[src/rtl/vc_pipe_domain_arbiter_if.sv]
// Handshake bundle between the domain arbiter, its two requesters and the first pipeline stage.
// master = arbiter side, slave = requesters/pipeline side.
interface vc_pipe_domain_arbiter_if;
  logic req0_val;
  logic req0_rdy;
  logic req1_val;
  logic req1_rdy;
  logic pipe_val;
  logic pipe_stall;
  logic pipe_squash;
  logic pipe_empty;
  logic domain;
  logic domain_switch;

  modport master (
    input  req0_val, req1_val, pipe_stall, pipe_squash, pipe_empty,
    output req0_rdy, req1_rdy, pipe_val, domain, domain_switch
  );

  modport slave (
    output req0_val, req1_val, pipe_stall, pipe_squash, pipe_empty,
    input  req0_rdy, req1_rdy, pipe_val, domain, domain_switch
  );
endinterface

[src/rtl/vc_pipe_domain_arbiter.sv]
// Two-domain (normal/secure) issue arbiter that drains the shared pipeline on every domain switch.
// Optional VC_PIPE_ARB_CONST_DRAIN_EN: fixed-length drain of NSTAGES cycles.
module vc_pipe_domain_arbiter #(
  parameter int unsigned QUANTUM = 8
`ifdef VC_PIPE_ARB_CONST_DRAIN_EN
  , parameter int unsigned NSTAGES = 3
`endif
) (
  input  logic                            clk,
  input  logic                            reset,
  vc_pipe_domain_arbiter_if.master        arb
);

  localparam int unsigned QW = $clog2(QUANTUM + 1);

  typedef enum logic [1:0] {StRun, StDrain, StSwitch} state_e;

  state_e        state_q, state_d;
  logic          domain_q, domain_d;
  logic [QW-1:0] qcnt_q, qcnt_d;

  logic cur_val, oth_val, go_drain, fire, drain_done;
  logic pipe_val, rdy0, rdy1, dsw;

`ifdef VC_PIPE_ARB_CONST_DRAIN_EN
  localparam int unsigned DW = $clog2(NSTAGES + 1);
  logic [DW-1:0] dcnt_q, dcnt_d;
  // Drain length is fixed so switch time reveals nothing about the prior domain's work.
  assign drain_done = (dcnt_q == '0) && arb.pipe_empty;
`else
  assign drain_done = arb.pipe_empty;
`endif

  assign cur_val  = domain_q ? arb.req1_val : arb.req0_val;
  assign oth_val  = domain_q ? arb.req0_val : arb.req1_val;
  assign go_drain = oth_val && (!cur_val || (qcnt_q == QW'(QUANTUM)));
  assign fire     = (state_q == StRun) && !go_drain && cur_val &&
                    !arb.pipe_stall && !arb.pipe_squash;

  always_comb begin
    state_d  = state_q;
    domain_d = domain_q;
    qcnt_d   = qcnt_q;
    pipe_val = 1'b0;
    rdy0     = 1'b0;
    rdy1     = 1'b0;
    dsw      = 1'b0;
`ifdef VC_PIPE_ARB_CONST_DRAIN_EN
    dcnt_d   = dcnt_q;
`endif
    unique case (state_q)
      StRun: begin
        if (go_drain) begin
          state_d = StDrain;
`ifdef VC_PIPE_ARB_CONST_DRAIN_EN
          dcnt_d  = DW'(NSTAGES - 1);
`endif
        end else begin
          pipe_val = cur_val && !arb.pipe_squash;
          if (fire) begin
            rdy0 = !domain_q;
            rdy1 = domain_q;
            if (qcnt_q != QW'(QUANTUM)) qcnt_d = qcnt_q + QW'(1);
          end
        end
      end
      StDrain: begin
        if (drain_done) state_d = StSwitch;
`ifdef VC_PIPE_ARB_CONST_DRAIN_EN
        if (dcnt_q != '0) dcnt_d = dcnt_q - DW'(1);
`endif
      end
      StSwitch: begin
        dsw      = 1'b1;
        domain_d = !domain_q;
        qcnt_d   = '0;
        state_d  = StRun;
      end
      default: state_d = StRun;
    endcase
  end

  always_ff @(posedge clk) begin
    if (reset) begin
      state_q  <= StRun;
      domain_q <= 1'b0;
      qcnt_q   <= '0;
`ifdef VC_PIPE_ARB_CONST_DRAIN_EN
      dcnt_q   <= '0;
`endif
    end else begin
      state_q  <= state_d;
      domain_q <= domain_d;
      qcnt_q   <= qcnt_d;
`ifdef VC_PIPE_ARB_CONST_DRAIN_EN
      dcnt_q   <= dcnt_d;
`endif
    end
  end

  // Outputs are forced low while reset is held so nothing issues during reset.
  assign arb.pipe_val      = pipe_val && !reset;
  assign arb.req0_rdy      = rdy0 && !reset;
  assign arb.req1_rdy      = rdy1 && !reset;
  assign arb.domain        = domain_q && !reset;
  assign arb.domain_switch = dsw && !reset;

  a_rdy0_ok: assert property (@(posedge clk) disable iff (reset)
    arb.req0_rdy |-> (!arb.domain && arb.pipe_val && !arb.pipe_stall && !arb.pipe_squash));
  a_rdy1_ok: assert property (@(posedge clk) disable iff (reset)
    arb.req1_rdy |-> (arb.domain && arb.pipe_val && !arb.pipe_stall && !arb.pipe_squash));

`ifdef VC_PIPE_ARB_CONST_DRAIN_EN
  // Pipeline still busy after the fixed drain window: the constant-time guarantee is broken.
  a_const_drain: assert property (@(posedge clk) disable iff (reset)
    (state_q == StDrain && dcnt_q == '0) |-> arb.pipe_empty);
`endif

endmodule

[src/flat_wrapper.sv]
// flat-port wrapper written by rule: the top's interface ports become plain ports
module vc_pipe_domain_arbiter_flat 
#(
  parameter int unsigned QUANTUM = 8

)
  (clk, reset, arb_req0_val, arb_req1_val, arb_pipe_stall, arb_pipe_squash, arb_pipe_empty, arb_req0_rdy, arb_req1_rdy, arb_pipe_val, arb_domain, arb_domain_switch);
  vc_pipe_domain_arbiter_if arb_i ();
  input  logic clk;
  input  logic reset;
  input wire logic [$bits(arb_i.req0_val)-1:0] arb_req0_val;
  input wire logic [$bits(arb_i.req1_val)-1:0] arb_req1_val;
  input wire logic [$bits(arb_i.pipe_stall)-1:0] arb_pipe_stall;
  input wire logic [$bits(arb_i.pipe_squash)-1:0] arb_pipe_squash;
  input wire logic [$bits(arb_i.pipe_empty)-1:0] arb_pipe_empty;
  output wire logic [$bits(arb_i.req0_rdy)-1:0] arb_req0_rdy;
  output wire logic [$bits(arb_i.req1_rdy)-1:0] arb_req1_rdy;
  output wire logic [$bits(arb_i.pipe_val)-1:0] arb_pipe_val;
  output wire logic [$bits(arb_i.domain)-1:0] arb_domain;
  output wire logic [$bits(arb_i.domain_switch)-1:0] arb_domain_switch;
  assign arb_i.req0_val = arb_req0_val;
  assign arb_i.req1_val = arb_req1_val;
  assign arb_i.pipe_stall = arb_pipe_stall;
  assign arb_i.pipe_squash = arb_pipe_squash;
  assign arb_i.pipe_empty = arb_pipe_empty;
  assign arb_req0_rdy = arb_i.req0_rdy;
  assign arb_req1_rdy = arb_i.req1_rdy;
  assign arb_pipe_val = arb_i.pipe_val;
  assign arb_domain = arb_i.domain;
  assign arb_domain_switch = arb_i.domain_switch;
  vc_pipe_domain_arbiter #(.QUANTUM(QUANTUM)) u_core (.clk(clk), .reset(reset), .arb(arb_i));
endmodule
[config.mk]
export PLATFORM = asap7
export DESIGN_NAME = vc_pipe_domain_arbiter_flat
export DESIGN_NICKNAME = d
export VERILOG_FILES = /design/src/rtl/vc_pipe_domain_arbiter_if.sv /design/src/rtl/vc_pipe_domain_arbiter.sv /design/src/flat_wrapper.sv
export SDC_FILE = /design/constraint.sdc
export NUM_CORES = 1
export LEC_CHECK = 0
export BUFFER_PORTS_ARGS = -buffer_cell BUFx2_ASAP7_75t_R
export CAP_MARGIN = 5
export CELL_PAD_IN_SITES_DETAIL_PLACEMENT = 1
export CELL_PAD_IN_SITES_GLOBAL_PLACEMENT = 2
export CORE_MARGIN = 1.5
export CORE_UTILIZATION = 31
export CORNER = WC
export DETAILED_ROUTE_END_ITERATION = 7
export PLACE_DENSITY = 0.82
export SLEW_MARGIN = 5
export SYNTH_ARGS = -nofsm -noshare
export SYNTH_HDL_FRONTEND = slang
export SYNTH_SLANG_ARGS = --single-unit
[constraint.sdc]
# times in ps, capacitances in fF
create_clock -name clk -period 400 [get_ports clk]
set_clock_uncertainty 10 [all_clocks]
set_input_delay 0 -clock clk [delete_from_list [all_inputs] [get_ports clk]]
set_output_delay 0 -clock clk [all_outputs]
set_load 1 [all_outputs]
Yosys cells after proc, flatten, opt, wreduce, memory -nomap -nowiden. Index checks and enable logic that the tools add are counted.

Add/sub/neg operators: 1. Equality and inequality tests: 9. Multiplexer cells: 18. Reductions and logical operators: 22.

Operator list (count): $mux 4 (3); $logic_and 1x1->1 (11); $mux 1 (11); $pmux 4 s2 (1); $logic_not 1->1 (6); $ne 2x2->1 const B (3); $add 4x1->4 const B (1); $eq 4x4->1 const B (1); $mux 2 (2); $ne 2x1->1 const B (2); $ne 4x4->1 const B (1); $pmux 2 s2 (1); $reduce_and 4->1 (1); $eq 2x1->1 const B (1); $eq 2x2->1 const B (1); $logic_not 2->1 (1); $reduce_and 2->1 (1); $reduce_bool 2->1 (1); $logic_or 1x1->1 (1).

Bits in registers: 7. Bits of input ports: 7. Output and inout bits: 5. Word-level logic and storage cells: 53.

Longest topological paths before layout. Gate-level depths: netlist of run 1.

Depth in word-level cells: 13. Mapped depth: 6. Depth with buffers taken out: 5.

Worst setup path before layout of run 1. No wires, ideal clock.

Kind: flip-flop to flip-flop. From: reg u_core.domain_q. To: reg u_core.qcnt_q[3]. Setup time: 27.6 ps. Data arrival time: 314.0 ps. Data required time: 362.4 ps. Setup slack: 48.4 ps. Cell stages (with the launch flop): 6. Path buffers: 0. Period minus slack after synthesis: 351.6 ps. Path through: DFFHQNx1 INVx1 AO21x2 AND5x1 XNOR2x1 AND2x4.

Word-level cells in the longest chain between the ends: 11. Elaborated cells between the ends (all ways): 13. Classes of those cells: 2 x eq/ne; 2 x mux; 9 x reduce/logical.

RTL lines: from (decl) (RTL line vc_pipe_domain_arbiter.sv:19) `logic domain_q, domain_d;`; from (signal assigned) (RTL line vc_pipe_domain_arbiter.sv:93) `domain_q <= domain_d;`; $mux 1 (RTL line vc_pipe_domain_arbiter.sv:34) `assign cur_val = domain_q ? arb.req1_val : arb.req0_val;`; $logic_not 1->1 (RTL line vc_pipe_domain_arbiter.sv:36) `assign go_drain = oth_val && (!cur_val || (qcnt_q == QW'(QUANTUM)));`; $logic_or 1x1->1 (RTL line vc_pipe_domain_arbiter.sv:36); $logic_and 1x1->1 (RTL line vc_pipe_domain_arbiter.sv:36); $logic_not 1->1 (RTL line vc_pipe_domain_arbiter.sv:37) `assign fire = (state_q == StRun) && !go_drain && cur_val &&`; $logic_and 1x1->1 (3 in a row) (RTL line vc_pipe_domain_arbiter.sv:37); $logic_and 1x1->1 (RTL line vc_pipe_domain_arbiter.sv:38) `!arb.pipe_stall && !arb.pipe_squash;`; $ne 2x1->1 (no line); $reduce_and 4->1 (no line) (*); to (signal assigned) (RTL line vc_pipe_domain_arbiter.sv:94) `qcnt_q <= qcnt_d;`; to (decl) (RTL line vc_pipe_domain_arbiter.sv:20) `logic [QW-1:0] qcnt_q, qcnt_d;`.

Mark *: on every way between the ends. The rest lies on a longest branch, timed or not. A chain may end at the register's enable or synchronous reset.

Worst setup path after layout of run 1.
From: reg u_core.domain_q. To: out arb_req1_rdy.

Word-level cells in the longest chain between the ends: 13. Elaborated cells between the ends (all ways): 14. Classes of those cells: 5 x mux; 9 x reduce/logical.

RTL lines: $mux 1 (RTL line vc_pipe_domain_arbiter.sv:34); $logic_not 1->1 (RTL line vc_pipe_domain_arbiter.sv:36); $logic_or 1x1->1 (RTL line vc_pipe_domain_arbiter.sv:36); $logic_and 1x1->1 (RTL line vc_pipe_domain_arbiter.sv:36); $logic_not 1->1 (RTL line vc_pipe_domain_arbiter.sv:37); $logic_and 1x1->1 (3 in a row) (RTL line vc_pipe_domain_arbiter.sv:37); $logic_and 1x1->1 (RTL line vc_pipe_domain_arbiter.sv:38); $mux 1 (RTL line vc_pipe_domain_arbiter.sv:60) `if (fire) begin`; $mux 1 (*) (RTL line vc_pipe_domain_arbiter.sv:53) `if (go_drain) begin`; $mux 1 (*) (RTL line vc_pipe_domain_arbiter.sv:51) `unique case (state_q)`; $logic_and 1x1->1 (*) (RTL line vc_pipe_domain_arbiter.sv:104) `assign arb.req1_rdy = rdy1 && !reset;`; to (decl) (RTL line flat_wrapper.sv:17) `output wire logic [$bits(arb_i.req1_rdy)-1:0] arb_req1_rdy;`.

Marks and branches as above.

==> results.toml, run 1 <==
[status]
status = "finished, final reports clean"

[clock_network]
clock_latency_ps = 56
post_cts_resized = 0
cts_sinks = 7
htreeDepth = 1
numCtsBuffers = 3
clk_pin_slew_ps = 27
cts-root-buf = "BUFx2"
post-cts-setup-buffers = 0
clk_path_buf_depth = 2
cts_tree = "built"

[routing]
viasPerCell = 4.58
drc_errors = 0
dr_total_vias = 467
wire_per_inst_microns = 1.11
route.m3.wl_microns = 50
totalWireLength_microns = 113
m2_length_microns = 43
first_pass_iters = 2
maxUsedRoutingLayer = "M5"
drt_iter0_markers = 3
route.m4.wl_microns = 13
ant_nets = 0

[sta]
tightestPinTransition_ps = 118
setup_viol = 0
grt_setup_unrepaired = "no"
finalHoldWorstSlack_ps = 6.02
period_share_pct = 91.8
report.final.slew_viol_count = 0
tns_ps = 0
fmax_mhz = 2720
relSlewSlack_pct = 63.2
hold_violations = 0
period_minus_slack_ps = 367

[setup_path]
crit_fanout = 7
reg2reg_slack_ps = 57
r2r_end = "u_core.qcnt_q[3]"
endpoint_kind = "output port"
crit_required_ps = 390
cp_data_arrival_time_ps = 357
cp-start-kind = "flip-flop"
r2r_cells = 5
setup.worst_path.class = "flip-flop to output port"
r2r_start = "u_core.domain_q"

[floorplanning]
initial_core_util_pct = 33.3
io_pins = 12
die_y_microns = 7.59
core_area_sq_um = 19.6
die_w_microns = 7.59
fp-row-count = 16
dieArea_sq_um = 57.5

[pwr]
peakVddDrop_mv = 2.26
powerDensity_nw_per_um2 = 5200
power_leakage_nw = 118
total_power_mw = 0.0455

[place]
gp_congestion = 0.497
numPortBuffers = 11
dpl.hpwl_microns = 98.1

[logic_synthesis]
synth.avg_cell_area_sq_um = 0.123
yosysWarningCount = 1
ys_types = 19
syn-num-nets = 60
ys_ff_latch = 7
syn_area_sq_um = 6.52
yosysSeqAreaShare_pct = 31.3
syn_inst = 53

[global_route]
grt_overflow = 0
grt_max_degree = 12
grt_pass1_vias = 471
grt_pass1_wl_microns = 188
grt.total_usage_pct = 2.67

[finish]
n_fill_cell = 148
diodes = 0
area_growth_pct = 34.0
finalNetCount = 78
drive_above_1_share_pct = 55.7

[worst_hold_path]
hold_depth = 4
min_to = "u_core.domain_q"
worst_hold_startpoint = "reset"
hold_path_class = "input port to flip-flop"

[flow_run]
max_cap_viol_count = 0
through the flow:
stage / instance area [sq um] / util [%] / setup slack, ps / instances
after floorplan: 6.52 / - / 48.4 / 53
after global placement: 8.09 / 41.3 / 63.1 / 95
after detailed placement: 8.09 / 41.3 / 56.1 / 95
after CTS: 8.73 / 44.6 / 28.3 / 102
after global routing: 8.73 / 44.6 / 15.8 / 102
final: 8.73 / 44.6 / 32.9 / 102
cell usage after synthesis:
master / number / area (sq um)
AND5x1: 1 / 0.117
AOI21x1: 1 / 0.117
OA211x2: 1 / 0.117
AND4x2: 5 / 0.583
NAND2x1: 1 / 0.0875
OR4x1: 1 / 0.102
AND3x1: 4 / 0.350
AO21x2: 2 / 0.204
BUFx3: 1 / 0.0875
INVx1: 8 / 0.350
BUFx6f: 1 / 0.146
AND2x4: 1 / 0.146
XNOR2x1: 4 / 0.700
NOR2x1: 4 / 0.350
OA21x2: 1 / 0.102
INVx2: 1 / 0.0583
DFFHQNx1: 7 / 2.04
XNOR2x2: 1 / 0.160
AND2x2: 8 / 0.700
layer usage:
layer | up-vias | GRT usage, %
M1 | 199 | -
M2 | 233 | 5.05
M3 | 27 | 4.65
M4 | 8 | 2.49
M5 | 0 | 1.09
M6 | 0 | 0
M7 | - | 0
flip-flops by register name, summed over array words and instances, names as in the netlist:
name	flops
u_core.qcnt_q	4
u_core.state_q	2
u_core.domain_q	1
repair_timing:
action	in CTS	in global routing
hold buffers	3	0
endpoints found under the setup margin	0	0
hold endpoints to repair	6	0
placed cells by master, fill, tap and decap left out:
| cell type | synthesis | final |
|---|---|---|
| AND5x1 | 1 | 1 |
| NAND2x1 | 1 | 1 |
| AND2x2 | 8 | 8 |
| BUFx2 | 0 | 18 |
| AND2x4 | 1 | 1 |
| DFFHQNx1 | 7 | 7 |
| INVx1 | 8 | 8 |
| BUFx10 | 0 | 1 |
| OR4x1 | 1 | 1 |
| XNOR2x1 | 4 | 4 |
| INVx2 | 1 | 1 |
| NOR2x1 | 4 | 4 |
| AOI21x1 | 1 | 1 |
| XNOR2x2 | 1 | 1 |
| AND3x1 | 4 | 4 |
| AO21x2 | 2 | 2 |
| OA211x2 | 1 | 1 |
| OA21x2 | 1 | 1 |
| AND4x2 | 5 | 5 |
worst max path at each step:
stage	startpoint	to	slack, ps
after CTS	u_core.domain_q	arb_req1_rdy	28
final	u_core.domain_q	arb_req1_rdy	33
after detailed placement	u_core.domain_q	u_core.qcnt_q[3]	56
after global routing	u_core.domain_q	arb_req1_rdy	16
after floorplan	u_core.domain_q	u_core.qcnt_q[3]	48
after global placement	u_core.domain_q	u_core.qcnt_q[3]	63
layout make-up:
cell class | instances | area (sq um) | share of cell area (%)
multi-input cells | 35 | 3.83 | 43.9
flip-flops and latches | 7 | 2.04 | 23.4
repair buffers | 15 | 1.09 | 12.5
well taps | 32 | 0.933 | 10.7
clock buffers | 4 | 0.423 | 4.84
inverters | 9 | 0.408 | 4.67
worst max-delay path: stages (launching register included):
cell	delay, ps
DFFHQNx1	92
INVx1	36
AO21x2	49
AND4x2	57
AND3x1	38
BUFx2	28
power breakdown:
group	switching, mW	internal, mW	total, mW
registers	0.000946	0.0172	0.0181
clock network	0.00652	0.0141	0.0206
logic	0.00286	0.00376	0.00671
kinds of logic (layout without fill, tap and decap cells):
logic type	after synthesis	after routing	synth area share (%)
AOI/OAI and AO/OA	5	5	8.28
DFF	7	7	31.3
and+or+nand+nor	25	25	37.4
xor gates and xnor gates	5	5	13.2
buffers and inverters	11	28	9.84
Note: power is estimated with default switching activity, not from simulation.
==> inputs of run 2 (changes only) <==
CORE_MARGIN = 2   (was 1.5)
CTS_CLUSTER_SIZE = 8   (was not set)
==> run 2 against run 1 <==
First-iteration DRC count grew to 3.3 times the previous value. Flip-flop and latch count is the same. Highest routed layer unchanged. Count of clock-buffer cells in the layout is the same. Via count shrank 2.1%. Design area shrank 1.5%. Critical path type unchanged. Register-to-register slack gained 3 ps. Die area grew 28%. Wire length grew 2.7%. Clock power shrank 34%.
==> results.toml, run 2 (synthesis results as in run 1) <==
[pwr]
peakVddDrop_mv = 1.24
power_leakage_nw = 115
total_power_mw = 0.0385
powerDensity_nw_per_um2 = 4470

[routing]
route.m3.wl_microns = 51
first_pass_iters = 2
ant_nets = 0
route.m4.wl_microns = 10
dr_total_vias = 457
m2_length_microns = 45
viasPerCell = 4.48
wire_per_inst_microns = 1.14
drc_errors = 0
totalWireLength_microns = 116
drt_iter0_markers = 10

[floorplanning]
core_area_sq_um = 19.4
die_y_microns = 8.59
fp-row-count = 16
die_w_microns = 8.59
initial_core_util_pct = 33.7
dieArea_sq_um = 73.7
io_pins = 12

[place]
numPortBuffers = 11
dp_slack_ps = 55.9
gp_congestion = 0.504
dpl.hpwl_microns = 104

[finish]
top_register = "u_core.qcnt_q"
n_fill_cell = 149
final_common_cell = "BUFx2"
finalNetCount = 78
area_growth_pct = 32.0
largestRegisters = "u_core.qcnt_q: 4 flops, u_core.state_q: 2 flops, u_core.domain_q: 1 flops"
largest_reg_flops = 4
diodes = 0
drive_above_1_share_pct = 55.7
final_cell_mix = "BUFx2 (19), INVx1 (8), AND2x2 (8)"

[sta]
relSlewSlack_pct = 62.8
setup_slack_ps = 36.6
fmax_mhz = 2750
hold_violations = 0
period_minus_slack_ps = 363
tns_ps = 0
period_share_pct = 90.8
setup_viol = 0
tightestPinTransition_ps = 119
finalHoldWorstSlack_ps = 10.1
grt_setup_unrepaired = "no"
report.final.slew_viol_count = 0

[global_route]
grt_max_degree = 12
grt_overflow = 0
grt_pass1_wl_microns = 190
grt_pass1_vias = 482
grt.total_usage_pct = 2.09

[clock_network]
cts-root-buf = "BUFx2"
htreeDepth = 1
cts_tree = "built"
post-cts-setup-buffers = 0
clock_latency_ps = 54
cts_sinks = 7
numCtsBuffers = 3
clk_pin_slew_ps = 22
clk_path_buf_depth = 2

[setup_path]
cp-start-kind = "flip-flop"
cp_data_arrival_time_ps = 353
setup.worst_path.class = "flip-flop to output port"
crit_fanout = 7
crit_required_ps = 390
reg2reg_slack_ps = 60
endpoint_kind = "output port"

[worst_hold_path]
hold_path_class = "input port to flip-flop"

[flow_run]
max_cap_viol_count = 0

[status]
status = "finished, final reports clean"
## run 2: changes by cell type in the layout (fill, tap and decap cells not counted)
cell / delta
BUFx10: -1
BUFx2: +1
## run 2: worst max-delay path: stages, from the launching register on
cell and delay, ps:
DFFHQNx1 91, INVx1 36, AO21x2 49, AND4x2 58, AND3x1 38, BUFx2 28
## run 2: final timing paths
| kind | from | end | cells after the start |
|---|---|---|---|
| max | u_core.domain_q | arb_req1_rdy | 5 |
| min | reset | u_core.domain_q | 4 |
| max reg2reg | u_core.domain_q | u_core.qcnt_q[3] | 5 |
| min reg2reg | u_core.qcnt_q[2] | u_core.qcnt_q[2] | 2 |
## run 2: what timing repair did
item	in CTS	in global routing
endpoints found under the hold margin	4	0
resized for setup	0	0
hold buffers	3	0
setup endpoints to repair	0	0
## run 2: cell type report
cell class	instances	area, sq um	area share, %
Multi-Input combinational cell	35	3.83	44.6
Sequential cell	7	2.04	23.7
Timing Repair Buffer	15	1.09	12.7
Tap cell	32	0.933	10.8
Inverter	9	0.408	4.75
Clock buffer	4	0.292	3.39
## run 2: layer usage
layer	part of all wire, %	up-vias	global-route usage, %
M7	0	-	0
M6	0	0	0
M5	6.9	0	1.42
M4	8.6	10	1.73
M3	44	18	3.66
M2	39	230	3.60
M1	-	199	-
## run 2: power breakdown
part / internal, mW / switching [mW] / total, mW
clock network: 0.00782 / 0.00576 / 0.0136
logic: 0.00376 / 0.00289 / 0.00674
registers: 0.0172 / 0.000949 / 0.0182
## run 2: per-stage QoR
step           instance area [sq um]  utilization (%)  std cells
2_1_floorplan                   6.52                -         53
3_3_place_gp                    8.09             41.8         95
3_5_place_dp                    8.09             41.8         95
4_1_cts                         8.60             44.4        102
5_1_grt                         8.60             44.4        102
6_report                        8.60             44.4        102
